<file path="src/rtl/control_debug_pipeline.sv">
// Debug sequencer for the MIPS pipeline: free-run / single-step gating of the
// pipeline enable, halt capture, and a byte-serial dump of the register file.
module control_debug_pipeline #(
    parameter int LEN                  = 32,
    parameter int CANTIDAD_REGISTROS   = 32,
    parameter int NB_ADDRESS_REGISTROS = $clog2(CANTIDAD_REGISTROS)
) (
    input  logic                            i_clk,
    input  logic                            i_rst,
    input  logic                            i_cmd_valid,
    input  logic [1:0]                      i_cmd,
    output logic                            o_cmd_ready,
    input  logic                            i_halt,
    output logic                            o_pipe_en,
    output logic                            o_halted,
    output logic                            o_rf_sel,
    output logic [NB_ADDRESS_REGISTROS-1:0] o_rf_addr,
    input  logic [LEN-1:0]                  i_rf_data,
    output logic [7:0]                      o_tx_data,
    output logic                            o_tx_valid,
    input  logic                            i_tx_ready
);

    localparam int NB_BYTES = LEN / 8;
    localparam int NB_CNT   = $clog2(NB_BYTES) + 1;
    localparam logic [NB_CNT-1:0]               LAST_BYTE = NB_CNT'(NB_BYTES - 1);
    localparam logic [NB_ADDRESS_REGISTROS-1:0] LAST_ADDR = NB_ADDRESS_REGISTROS'(CANTIDAD_REGISTROS - 1);

    typedef enum logic [2:0] {
        S_IDLE,
        S_RUN,
        S_STEP,
        S_DUMP_RD,
        S_DUMP_TX
    } state_t;

    typedef enum logic [1:0] {
        CMD_NOP,
        CMD_RUN,
        CMD_STEP,
        CMD_DUMP
    } cmd_t;

    state_t                          state_q, state_d;
    logic                            halted_q, halted_d;
    logic [NB_ADDRESS_REGISTROS-1:0] addr_q, addr_d;
    logic [LEN-1:0]                  shreg_q, shreg_d;
    logic [NB_CNT-1:0]               cnt_q, cnt_d;
    logic                            cmd_ready_q, cmd_ready_d;
    logic                            pipe_en_q, pipe_en_d;
    logic                            rf_sel_q, rf_sel_d;
    logic                            tx_valid_q, tx_valid_d;

    always_comb begin
        state_d  = state_q;
        halted_d = halted_q;
        addr_d   = addr_q;
        shreg_d  = shreg_q;
        cnt_d    = cnt_q;

        unique case (state_q)
            S_IDLE: begin
                if (i_cmd_valid) begin
                    unique case (cmd_t'(i_cmd))
                        CMD_RUN:  if (!halted_q) state_d = S_RUN;
                        CMD_STEP: if (!halted_q) state_d = S_STEP;
                        CMD_DUMP: begin
                            addr_d  = '0;
                            state_d = S_DUMP_RD;
                        end
                        default: ;
                    endcase
                end
            end
            S_RUN: begin
                if (i_halt) begin
                    halted_d = 1'b1;
                    state_d  = S_IDLE;
                end
            end
            S_STEP: begin
                if (i_halt) halted_d = 1'b1;
                state_d = S_IDLE;
            end
            S_DUMP_RD: begin
                shreg_d = i_rf_data;
                cnt_d   = '0;
                state_d = S_DUMP_TX;
            end
            S_DUMP_TX: begin
                if (i_tx_ready) begin
                    shreg_d = shreg_q >> 8;
                    cnt_d   = cnt_q + 1'b1;
                    if (cnt_q == LAST_BYTE) begin
                        if (addr_q == LAST_ADDR) begin
                            addr_d  = '0;
                            state_d = S_IDLE;
                        end else begin
                            addr_d  = addr_q + 1'b1;
                            state_d = S_DUMP_RD;
                        end
                    end
                end
            end
            default: state_d = S_IDLE;
        endcase

        // Status outputs are registered images of the next state, so they
        // depend on inputs only through the flops.
        cmd_ready_d = (state_d == S_IDLE);
        pipe_en_d   = (state_d == S_RUN) || (state_d == S_STEP);
        rf_sel_d    = (state_d == S_DUMP_RD) || (state_d == S_DUMP_TX);
        tx_valid_d  = (state_d == S_DUMP_TX);
    end

    always_ff @(posedge i_clk or negedge i_rst) begin
        if (!i_rst) begin
            state_q     <= S_IDLE;
            halted_q    <= 1'b0;
            addr_q      <= '0;
            shreg_q     <= '0;
            cnt_q       <= '0;
            cmd_ready_q <= 1'b1;
            pipe_en_q   <= 1'b0;
            rf_sel_q    <= 1'b0;
            tx_valid_q  <= 1'b0;
        end else begin
            state_q     <= state_d;
            halted_q    <= halted_d;
            addr_q      <= addr_d;
            shreg_q     <= shreg_d;
            cnt_q       <= cnt_d;
            cmd_ready_q <= cmd_ready_d;
            pipe_en_q   <= pipe_en_d;
            rf_sel_q    <= rf_sel_d;
            tx_valid_q  <= tx_valid_d;
        end
    end

    assign o_cmd_ready = cmd_ready_q;
    assign o_pipe_en   = pipe_en_q;
    assign o_halted    = halted_q;
    assign o_rf_sel    = rf_sel_q;
    assign o_rf_addr   = addr_q;
    assign o_tx_valid  = tx_valid_q;
    assign o_tx_data   = shreg_q[7:0];

endmodule

</file>
<file path="config.mk">
export PLATFORM = asap7
export DESIGN_NAME = control_debug_pipeline
export DESIGN_NICKNAME = d
export VERILOG_FILES = /design/src/rtl/control_debug_pipeline.sv
export SDC_FILE = /design/constraint.sdc
export NUM_CORES = 1
export LEC_CHECK = 0
export BUFFER_PORTS_ARGS = -buffer_cell BUFx2_ASAP7_75t_R
export CORE_MARGIN = 1.2
export CORE_UTILIZATION = 35
export CORNER = TC
export CTS_BUF_LIST = BUFx16f_ASAP7_75t_R
export DETAILED_ROUTE_END_ITERATION = 7
export GPL_TIMING_DRIVEN = 0
export SLEW_MARGIN = 0
export SYNTH_ARGS = -nofsm -noshare
export SYNTH_HDL_FRONTEND = slang
export SYNTH_SLANG_ARGS = --single-unit
</file>
<file path="constraint.sdc">
# times in ps, capacitances in fF
create_clock -name i_clk -period 810 [get_ports i_clk]
set_input_delay 40.5 -clock i_clk [delete_from_list [all_inputs] [get_ports i_clk]]
set_output_delay 40.5 -clock i_clk [all_outputs]
set_load 5 [all_outputs]
</file>
==> run metrics, run 1 <==
status=completed; GR Util M4=1.93%; pwr/cell area=6090 mW/mm^2; post-synthesis adder-cell area fraction=0%; total clock sinks=47; wire length on M2=271 um; DP Wirelength=524 um; crit end category=flop; VDD IR-drop max=1930 uV; Avg Inst Size Synth=0.146 um^2; die area=155 um^2; largest family of logic cells by synthesized area=compound AO/OA/AOI/OAI gates; GR Util M2=12.5%; Final Slew Violations=0; Int Power=0.000182 W; worst r2r path cells=7; Worst Path Max Fanout=10; Synth Register Bits=47; Nets=391; WL M3=335 um; Max Freq=3.42 GHz; Top Usage Layer GRT=M2; Area growth, synth to finish=28.1%; worst skew pair latency=41 ps; Setup Crit Path Kind=reg -> reg; Reg-to-Reg End=shreg_q[14]$_DFFE_PN0P_; Synth Cell Area=35.4 um^2; global-route wire length before repair=1.12 mm; NetSw=0.0000946 W; CP Launch Type=flop; Clock power frac=25.4%; final period utilization=36.1%; Compound-Gate Fraction of Synth Area=24.8%; fill count=537; crit path DAT=313 ps; global route total overflow=0; GRT Util Overall=5.69%; largest net degree at the start of global routing=48; area of the multi-input gates=14.3 um^2; Num CTS Buffers=5; Sw Share=34.3%; Die Wd=12.5 um; Hold Slack=21.7 ps; clk_skew=2.86 ps; Simple-Gate Fraction of Synth Area=15.1%; depth of the worst hold-timing path=2; max_slew headroom=32.6%; vias in the first global route=2,401; total negative slack=0 ps; clk slew on worst S/H paths=12 ps; Final setup viols=0; DRT antenna net count=0; YS warnings=1; Reg area=17.8 um^2; Hold Crit Start=i_rf_data[28]; Placement Rows=36; leak pwr=33.4 nW; CTS tree=done; reg-to-reg critical path startpoint=state_q[0]$_DFF_PN0_; Setup Fix Bufs, Post-CTS=0; cts-stage hold buffer count=0; Via Count=2,475; register share of total power=41.7%; Reg2Reg Setup Slack=518 ps; Bufs on Longest Clock Path=2; Root Buffer=BUFx16f; crit path time final=292 ps; post-synthesis xor/xnor area fraction=0.453%; register area share after synthesis=50.3%; max-cap violations=0; CORE AREA=97.1 um^2; Final Hold Vio Count=0; I/O pin cnt=57; vias per cell=5.84; Power, Total=0.000276 W; H-tree depth=2; Synth cell types=28; share of layout cells above drive strength 1=36.4%; final WL=694 um; DR iter-0 viols=54; cts repair resizes=0; die height=12.5 um; DRT Pass-1 Iters=3; GRT M3 Usage=11.4%; Logic pwr share=32.8%; # diodes=0; DR WL/cell=1.64 um; RSZ-0062 raised after global routing=no; Worst EP required=831 ps; Starting Density=36.5%; Slew @ Worst Pin=216 ps; Mapped Cells=243; DRC violations left=0; GP Congestion=0.546; Hold Path Class=in -> reg; WL M4=50 um; port bufs=56; Min-Delay Endpoint=shreg_q[28]$_DFFE_PN0P_
[worst max path at each step]
stage | startpoint | to | slack, ps | cells after the start
6_report | state_q[0]$_DFF_PN0_ | shreg_q[14]$_DFFE_PN0P_ | 518 | 7
5_1_grt | state_q[0]$_DFF_PN0_ | shreg_q[14]$_DFFE_PN0P_ | 508 | 7
4_1_cts | state_q[0]$_DFF_PN0_ | shreg_q[14]$_DFFE_PN0P_ | 519 | 7
3_5_place_dp | state_q[0]$_DFF_PN0_ | shreg_q[14]$_DFFE_PN0P_ | 517 | 7
3_3_place_gp | state_q[0]$_DFF_PN0_ | shreg_q[14]$_DFFE_PN0P_ | 518 | 7
2_1_floorplan | state_q[0]$_DFF_PN0_ | shreg_q[10]$_DFFE_PN0P_ | 540 | 7
[synthesized netlist by cell type, drive strengths merged]
library cell / n / area share [%]
DFFASRHQN: 47 / 50
INV: 36 / 4.5
NAND2: 31 / 7.7
OA211: 25 / 8.2
AOI21: 24 / 7.9
BUF: 22 / 4.8
AO21: 13 / 3.3
AO22: 8 / 3.0
AND3: 6 / 1.5
AND2: 5 / 1.4
NOR2: 4 / 0.99
OA21: 4 / 1.2
OAI21: 4 / 1.3
OR2: 3 / 0.82
OR4: 3 / 0.95
AND4: 2 / 0.62
OR3: 2 / 0.49
AND5: 1 / 0.33
OR5: 1 / 0.33
TIEHI: 1 / 0.12
XOR2: 1 / 0.45
[registers in the layout, indices dropped and copies added (netlist names)]
name and flops:
o_halted 1, o_rf_sel 1, o_rf_addr 5, shreg_q 32
o_cmd_ready 1, cnt_q 3, o_pipe_en 1, state_q 3
[critical path, cell delays in order (launching register included)]
cell and delay (ps):
DFFASRHQNx1 78, AND2x2 35, NAND2x1 15, BUFx3 34, BUFx3 40, NAND2x1 13
OA211x2 40, AOI21x1 13
[through the flow]
step                      utilization (%)  std cells  cell area [um^2]  worst slack, ps
after CTS                            46.7        424              45.4              519
after detailed placement             44.9        417              43.6              517
final                                46.7        424              45.4              518
after global placement               44.9        417              43.6              518
after global routing                 46.7        424              45.4              508
after floorplan                         -        289              37.4              540
[cells by family (layout without fill, tap and decap cells)]
kind of cell | count (synthesis) | count (layout)
compound gates | 78 | 78
simple gates | 58 | 58
buf+inv | 58 | 121
flops | 47 | 47
other cells | 1 | 47
xor+xnor | 1 | 1
[power groups by stage]
stage                     Combinational (W)  Clock (W)  Sequential [W]
after floorplan                   0.0000721          0        0.000114
after global placement            0.0000905          0        0.000116
after detailed placement          0.0000914          0        0.000117
after CTS                         0.0000915  0.0000711        0.000115
after global routing              0.0000956  0.0000734        0.000117
final                             0.0000907  0.0000702        0.000115
[cell type report]
class,instances,share of cell area [%]
multi-input combinational,137,31.5
clock buffer,5,3.53
tie,47,4.53
buffer,22,3.73
timing repair buffer,56,8.99
sequential,47,39.3
inverter,36,3.50
tap,72,4.63
clock inverter,2,0.353
[metal layers]
layer | up-vias | part of all wire [%]
M1 | 974 | -
M2 | 1356 | 39
M3 | 106 | 48
M4 | 39 | 7.2
M5 | 0 | 5.2
M6 | 0 | 0
M7 | - | 0
[cell usage in the layout (no fill, tap or decap), types with 2 or more instances in the layout]
| master | synthesis | routed |
|---|---|---|
| AND3x1 | 6 | 6 |
| TIEHIx1 | 1 | 47 |
| INVx2 | 1 | 2 |
| AO21x1 | 12 | 12 |
| OA211x2 | 25 | 25 |
| NOR2x1 | 4 | 4 |
| OR3x1 | 2 | 2 |
| OR2x2 | 2 | 2 |
| AOI21x1 | 24 | 24 |
| OA21x2 | 4 | 4 |
| DFFASRHQNx1 | 47 | 47 |
| NAND2x1 | 31 | 31 |
| AO22x1 | 8 | 8 |
| OR4x2 | 2 | 2 |
| OAI21x1 | 4 | 4 |
| BUFx3 | 6 | 6 |
| BUFx16f | 0 | 5 |
| AND2x2 | 4 | 4 |
| BUFx2 | 16 | 72 |
| INVx1 | 35 | 35 |
Power figures use the tool's default switching activity.
==> inputs of run 2 (changes only) <==
- ABC_AREA: not set -> 1
- clock period: 810 -> 300 ps (I/O delays scaled with it)
==> run 2 against run 1 <==
Effect of this change:
- critical path depth decreased by 1
- clock skew rose by 0.77 ps
- combinational power increased to 4.4 times the previous value
- routed wire length grew 0.29%
- utilization fell by 0.42 points
- flip-flop and latch count is the same
- first-iteration DRC count shrank 41%
- die area increased by 8.2%
- power grew to 3.3 times the previous value
- sequential share of layout area shrank 3.5 points
==> run metrics, run 2 <==
status=completed (unchanged); final WL=696 um (was 694 um); CTS tree=done (unchanged); RSZ-0062 raised after global routing=no (unchanged); GP Congestion=0.563 (was 0.546); Power, Total=0.000917 W (was 0.000276 W); area leader, netlist=DFFASRHQNx1 (unchanged); share of layout cells above drive strength 1=33.3% (was 36.4%); crit-path cells=NAND3x1 > INVx2 > AOI21x1 > INVx4 > BUFx12f > OAI21x1 (was AND2x2 > NAND2x1 > BUFx3 > BUFx3 > NAND2x1 > OA211x2 > AOI21x1); crit path DAT=295 ps (was 313 ps); largest reg by FF count=shreg_q (unchanged); asr flop ratio synth=100% (unchanged); CORE AREA=107 um^2 (was 97.1 um^2); Die Wd=13.0 um (was 12.5 um); clk_skew=3.63 ps (was 2.86 ps); Final Util=46.3% (was 46.7%); Hold Path Class=in -> reg (unchanged); total negative slack=0 ps (unchanged); H-tree depth=2 (unchanged); port bufs=56 (unchanged); vias per cell=5.43 (was 5.84); Reg2Reg Setup Slack=24 ps (was 518 ps); total clock sinks=47 (unchanged); Num CTS Buffers=5 (unchanged); max_slew headroom=32.7% (was 32.6%); DP Area=47.4 um^2 (was 43.6 um^2); Mapped Cells=281 (was 243); CP max-delay cell=DFFASRHQNx1 (unchanged); pwr/cell area=18,400 mW/mm^2 (was 6090 mW/mm^2); Via Count=2,580 (was 2,475); DR iter-0 viols=32 (was 54); worst skew pair latency=42 ps (was 41 ps); depth of the worst hold-timing path=4 (was 2); top-count cell post-synth=DFFASRHQNx1 (unchanged); Final Hold Vio Count=0 (unchanged); Max Freq=3.62 GHz (was 3.42 GHz); leak pwr=36.6 nW (was 33.4 nW); Slew @ Worst Pin=215 ps (was 216 ps); DRC violations left=0 (unchanged); I/O pin cnt=57 (unchanged); max-cap violations=0 (unchanged); max incr delay on CP=77 ps (was 78 ps); Crit path depth=6 (was 7); largest net degree at the start of global routing=48 (unchanged); Synth Register Bits=47 (unchanged); GRT Util Overall=5.43% (was 5.69%); YS warnings=1 (unchanged); vias in the first global route=2,585 (was 2,401); Placement Rows=38 (was 36); crit path time final=276 ps (was 292 ps); die area=168 um^2 (was 155 um^2); CP Launch Type=flop (unchanged); list of most frequent post-synthesis cells=DFFASRHQNx1, INVx1, NOR2x1, AND2x2, AO21x1 (was DFFASRHQNx1, INVx1, NAND2x1, OA211x2, AOI21x1); Final Slew Violations=0 (unchanged); clk slew on worst S/H paths=14 ps (was 12 ps); fin area=49.8 um^2 (was 45.4 um^2); Root Buffer=BUFx16f (unchanged); Final setup viols=0 (unchanged); register area share after synthesis=45.6% (was 50.3%); Bufs on Longest Clock Path=2 (unchanged); most common cell after layout, fill and taps aside=BUFx2 (unchanged); DRT Pass-1 Iters=3 (unchanged); final period utilization=92.0% (was 36.1%); DP Wirelength=553 um (was 524 um); global-route wire length before repair=1.17 mm (was 1.12 mm); Area growth, synth to finish=27.5% (was 28.1%); Worst EP required=319 ps (was 831 ps); Setup Crit Path Kind=reg -> reg (unchanged); max reg flops=32 (unchanged); Synth cell types=25 (was 28); Worst Path Max Fanout=10 (unchanged); ys flop type=DFFASRHQNx1 (unchanged); fill count=577 (was 537); Nets=437 (was 391); ranking of synthesized cells by area=DFFASRHQNx1, AOI21x1, NOR2x1 (was DFFASRHQNx1, OA211x2, AOI21x1); DRT antenna net count=0 (unchanged); WP buf/inv=3 (was 2); Setup Fix Bufs, Post-CTS=0 (unchanged); global route total overflow=0 (unchanged); DR WL/cell=1.47 um (was 1.64 um); worst r2r path cells=6 (was 7); die height=13.0 um (was 12.5 um); Starting Density=36.3% (was 36.5%); crit end category=flop (unchanged); VDD IR-drop max=7760 uV (was 1930 uV); Avg Inst Size Synth=0.139 um^2 (was 0.146 um^2); delay-heaviest family, CP=buffers and inverters (was flip-flops); # diodes=0 (unchanged); Synth Cell Area=39.0 um^2 (was 35.4 um^2); commonest cells after routing, fill and taps aside=BUFx2, DFFASRHQNx1, TIEHIx1 (unchanged); Yosys top cell area share=45.6% (was 50.3%)
-- run 2: cell count changes after synthesis, moves of 6 or more --
cell | previous run | this run
OA211x2 | 25 | 0
NOR2x1 | 4 | 33
AND2x2 | 4 | 31
AOI21x1 | 24 | 30
AO21x1 | 12 | 31
NAND2x1 | 31 | 22
-- run 2: stage by stage --
stage / hold slack (ps) / instances / worst slack, ps
floorplan: -11.7 / 327 / 32.2
finish: 7.98 / 475 / 24.1
global route: 10.2 / 475 / 11.9
CTS: 8.40 / 475 / 23.5
detailed placement: 40.5 / 459 / 20.4
global placement: 40.3 / 459 / 21.4
-- run 2: final cells by class --
type	count	area [um^2]	share of cell area, %
timing repair buffer	64	4.67	9.37
tap	76	2.22	4.45
clock buffer	5	1.60	3.22
multi-input combinational	176	17.4	34.9
tie	47	2.06	4.13
clock inverter	3	0.248	0.498
sequential	47	17.8	35.8
buffer	21	2.16	4.33
inverter	36	1.66	3.34
-- run 2: repair_timing --
action	4_1_cts	5_1_grt
gates resized for setup	0	0
hold buffers	8	0
hold endpoints to repair	8	0
-- run 2: final timing paths --
check	start	end
max reg2reg	state_q[0]$_DFF_PN0_	cnt_q[2]$_DFFE_PN0P_
max in group asynchronous	i_rst	o_cmd_ready$_DFF_PN1_
min	i_rf_data[18]	shreg_q[18]$_DFFE_PN0P_
min reg2reg	cnt_q[1]$_DFFE_PN0P_	cnt_q[1]$_DFFE_PN0P_
max	state_q[0]$_DFF_PN0_	cnt_q[2]$_DFFE_PN0P_
min in group asynchronous	i_rst	shreg_q[3]$_DFFE_PN0P_
-- run 2: report_power, final --
part	leakage (nW)	internal [W]	switching (W)
Sequential	8.28	0.000275	0.0000441
Clock	2.84	0.000120	0.0000761
Combinational	25.4	0.000187	0.000215
Total	36.6	0.000581	0.000335
-- run 2: cell families (layout without fill, tap and decap cells) --
kind of cell | after synthesis | count (layout) | synth area share, %
simple gates | 94 | 94 | 22.0
buf+inv | 57 | 129 | 9.78
other cells | 1 | 47 | 0.112
flops | 47 | 47 | 45.6
xor+xnor | 1 | 1 | 0.411
compound gates | 81 | 81 | 22.1
-- run 2: worst register-to-register path, stage by stage (launching register included) --
cell and delay (ps):
DFFASRHQNx1 77, NAND3x1 42, INVx2 17, AOI21x1 37, INVx4 34, BUFx12f 32
OAI21x1 15
-- run 2: metal layers --
layer  wire length, um  vias to the layer above  global-route usage [%]
M7                   0                        -                       0
M6                   0                        0                       0
M5                  50                        0                    2.68
M4                  48                       44                    1.79
M3                 329                      110                    11.0
M2                 268                     1358                    11.2
M1                   -                     1068                       -
==> inputs of run 3 (changes only) <==
- CTS_BUF_LIST: BUFx16f_ASAP7_75t_R -> BUFx4_ASAP7_75t_R
==> run 3 against run 2 <==
Effect of this change:
- non-clock buffer count rose by 35
- flip-flop and latch count stayed put
- die area unchanged
- hold slack lost 5.4 ps
- utilization increased by 1.4 points
- routed wire length rose by 2.6%
- power shrank 9.9%
- first-iteration DRC count decreased by 47%
- fmax is 0.74% lower
- sequential power about the same
- register-to-register slack got worse by 2 ps
- via count grew 6.0%
- critical path type unchanged
- critical endpoint is now shreg_q[16]$_DFFE_PN0P_
==> run metrics, run 3 (synthesis results as in run 2) <==
status=completed (unchanged); global-route wire length before repair=1.20 mm (was 1.17 mm); CORE AREA=107 um^2 (unchanged); DR WL/cell=1.40 um (was 1.47 um); Min-Delay Endpoint=state_q[1]$_DFF_PN0_ (was shreg_q[18]$_DFFE_PN0P_); Area growth, synth to finish=31.3% (was 27.5%); Slew @ Worst Pin=216 ps (was 215 ps); Final Hold Vio Count=0 (unchanged); CP Launch Type=flop (unchanged); DRC violations left=0 (unchanged); Setup Crit Path Kind=reg -> reg (unchanged); max incr delay on CP=82 ps (was 77 ps); fin area=51.2 um^2 (was 49.8 um^2); most common cell after layout, fill and taps aside=BUFx2 (unchanged); Via Count=2,734 (was 2,580); Setup Fix Bufs, Post-CTS=0 (unchanged); leak pwr=37.0 nW (was 36.6 nW); Final setup viols=0 (unchanged); I/O pin cnt=57 (unchanged); fill count=574 (was 577); crit end category=flop (unchanged); total negative slack=0 ps (unchanged); depth of the worst hold-timing path=5 (was 4); DRT antenna net count=0 (unchanged); global route total overflow=0 (unchanged); Bufs on Longest Clock Path=2 (unchanged); Worst EP required=341 ps (was 319 ps); DR iter-0 viols=17 (was 32); final WL=714 um (was 696 um); final period utilization=92.6% (was 92.0%); DP Area=47.4 um^2 (unchanged); reg-to-reg critical path startpoint=state_q[0]$_DFF_PN0_ (unchanged); Final Slew Violations=0 (unchanged); Hold Path Class=in -> reg (unchanged); Reg2Reg Setup Slack=22 ps (was 24 ps); Root Buffer=BUFx4 (was BUFx16f); Starting Density=36.3% (unchanged); Layout Cells excl Fill=510 (was 475); max_slew headroom=32.4% (was 32.7%); largest reg by FF count=shreg_q (unchanged); die area=168 um^2 (unchanged); largest net degree at the start of global routing=48 (unchanged); vias in the first global route=2,725 (was 2,585); DP Wirelength=553 um (unchanged); Hold Crit Start=i_cmd[1] (was i_rf_data[18]); Worst Path Max Fanout=10 (unchanged); port bufs=56 (unchanged); VDD IR-drop max=6400 uV (was 7760 uV); max reg flops=32 (unchanged); worst r2r path cells=6 (unchanged); crit path DAT=319 ps (was 295 ps); worst skew pair latency=58 ps (was 42 ps); clk slew on worst S/H paths=27 ps (was 14 ps); Placed Cells=459 (unchanged); total clock sinks=47 (unchanged); commonest cells after routing, fill and taps aside=BUFx2, DFFASRHQNx1, TIEHIx1 (unchanged); pwr/cell area=16,100 mW/mm^2 (was 18,400 mW/mm^2); Placement Rows=38 (unchanged); die height=13.0 um (unchanged); DRT Pass-1 Iters=2 (was 3); Nets=472 (was 437); CP max-delay cell=DFFASRHQNx1 (unchanged); crit-path cells=NAND3x1 > INVx2 > AOI21x1 > INVx4 > BUFx12f > AOI21x1 (was NAND3x1 > INVx2 > AOI21x1 > INVx4 > BUFx12f > OAI21x1); share of layout cells above drive strength 1=38.7% (was 33.3%); max-cap violations=0 (unchanged); Reg-to-Reg End=shreg_q[16]$_DFFE_PN0P_ (was cnt_q[2]$_DFFE_PN0P_); Num CTS Buffers=5 (unchanged); vias per cell=5.36 (was 5.43); Die Wd=13.0 um (unchanged); Max Freq=3.60 GHz (was 3.62 GHz); crit path time final=278 ps (was 276 ps); # diodes=0 (unchanged); RSZ-0062 raised after global routing=no (unchanged); CTS tree=done (unchanged); H-tree depth=2 (unchanged); clk_skew=3.49 ps (was 3.63 ps); GP Congestion=0.563 (unchanged); Worst path most repeated cell=AOI21x1; GRT Util Overall=5.49% (was 5.43%)
run 3: cell types whose count changed in the layout (fill, tap and decap cells not counted):
cell,previous run,this run
BUFx16f,5,0
BUFx2,76,111
BUFx4,0,5
run 3: layout make-up:
| cell class | instances | area, um^2 | area share (%) |
|---|---|---|---|
| inverters | 36 | 1.66 | 3.24 |
| flip-flops and latches | 47 | 17.8 | 34.8 |
| clock buffers | 5 | 0.510 | 0.996 |
| tie cells | 47 | 2.06 | 4.01 |
| clock inverters | 3 | 0.248 | 0.484 |
| repair buffers | 99 | 7.22 | 14.1 |
| multi-input cells | 176 | 17.4 | 33.9 |
| well taps | 76 | 2.22 | 4.32 |
| plain buffers | 21 | 2.16 | 4.21 |
run 3: power breakdown:
part	internal (W)	total [W]	switching, W	leakage, nW
Sequential	0.000272	0.000316	0.0000443	8.28
Combinational	0.000193	0.000410	0.000217	27.8
Clock	0.0000350	0.0000991	0.0000641	0.878
run 3: worst max-delay path by stage:
stage,from,endpoint,slack [ps]
finish,state_q[0]$_DFF_PN0_,shreg_q[16]$_DFFE_PN0P_,22
floorplan,state_q[2]$_DFF_PN0_,cnt_q[1]$_DFFE_PN0P_,32
CTS,state_q[0]$_DFF_PN0_,cnt_q[2]$_DFFE_PN0P_,21
detailed placement,state_q[0]$_DFF_PN0_,cnt_q[1]$_DFFE_PN0P_,20
global route,state_q[0]$_DFF_PN0_,shreg_q[16]$_DFFE_PN0P_,10
global placement,state_q[0]$_DFF_PN0_,cnt_q[1]$_DFFE_PN0P_,21
run 3: per-layer routing:
layer / global-route usage, % / up-vias / wire (um)
M1: - / 1138 / -
M2: 11.6 / 1439 / 272
M3: 11.5 / 118 / 359
M4: 1.60 / 39 / 46
M5: 2.06 / 0 / 35
M6: 0 / 0 / 0
M7: 0 / - / 0
run 3: worst max-delay path: cells and delay by family, from the launching register on:
kind / cells / cell delay [ps]
AOI/OAI and AO/OA: 2 / 50
and+or+nand+nor: 1 / 42
DFF: 1 / 82
buffers and inverters: 3 / 80
run 3: stage by stage:
stage | utilization [%] | setup slack (ps) | power [W] | hold WS [ps]
2_1_floorplan | - | 32.2 | 0.000659 | -11.7
3_3_place_gp | 44.1 | 21.4 | 0.000724 | 40.3
3_5_place_dp | 44.1 | 20.4 | 0.000729 | 40.5
4_1_cts | 47.7 | 21.3 | 0.000835 | 1.74
5_1_grt | 47.7 | 10.3 | 0.000863 | 2.08
6_report | 47.7 | 22.1 | 0.000826 | 2.57
run 3: what timing repair did:
action                    4_1_cts  5_1_grt
hold endpoints to repair       63        0
hold buffers                   43        0
resized for setup               0        0
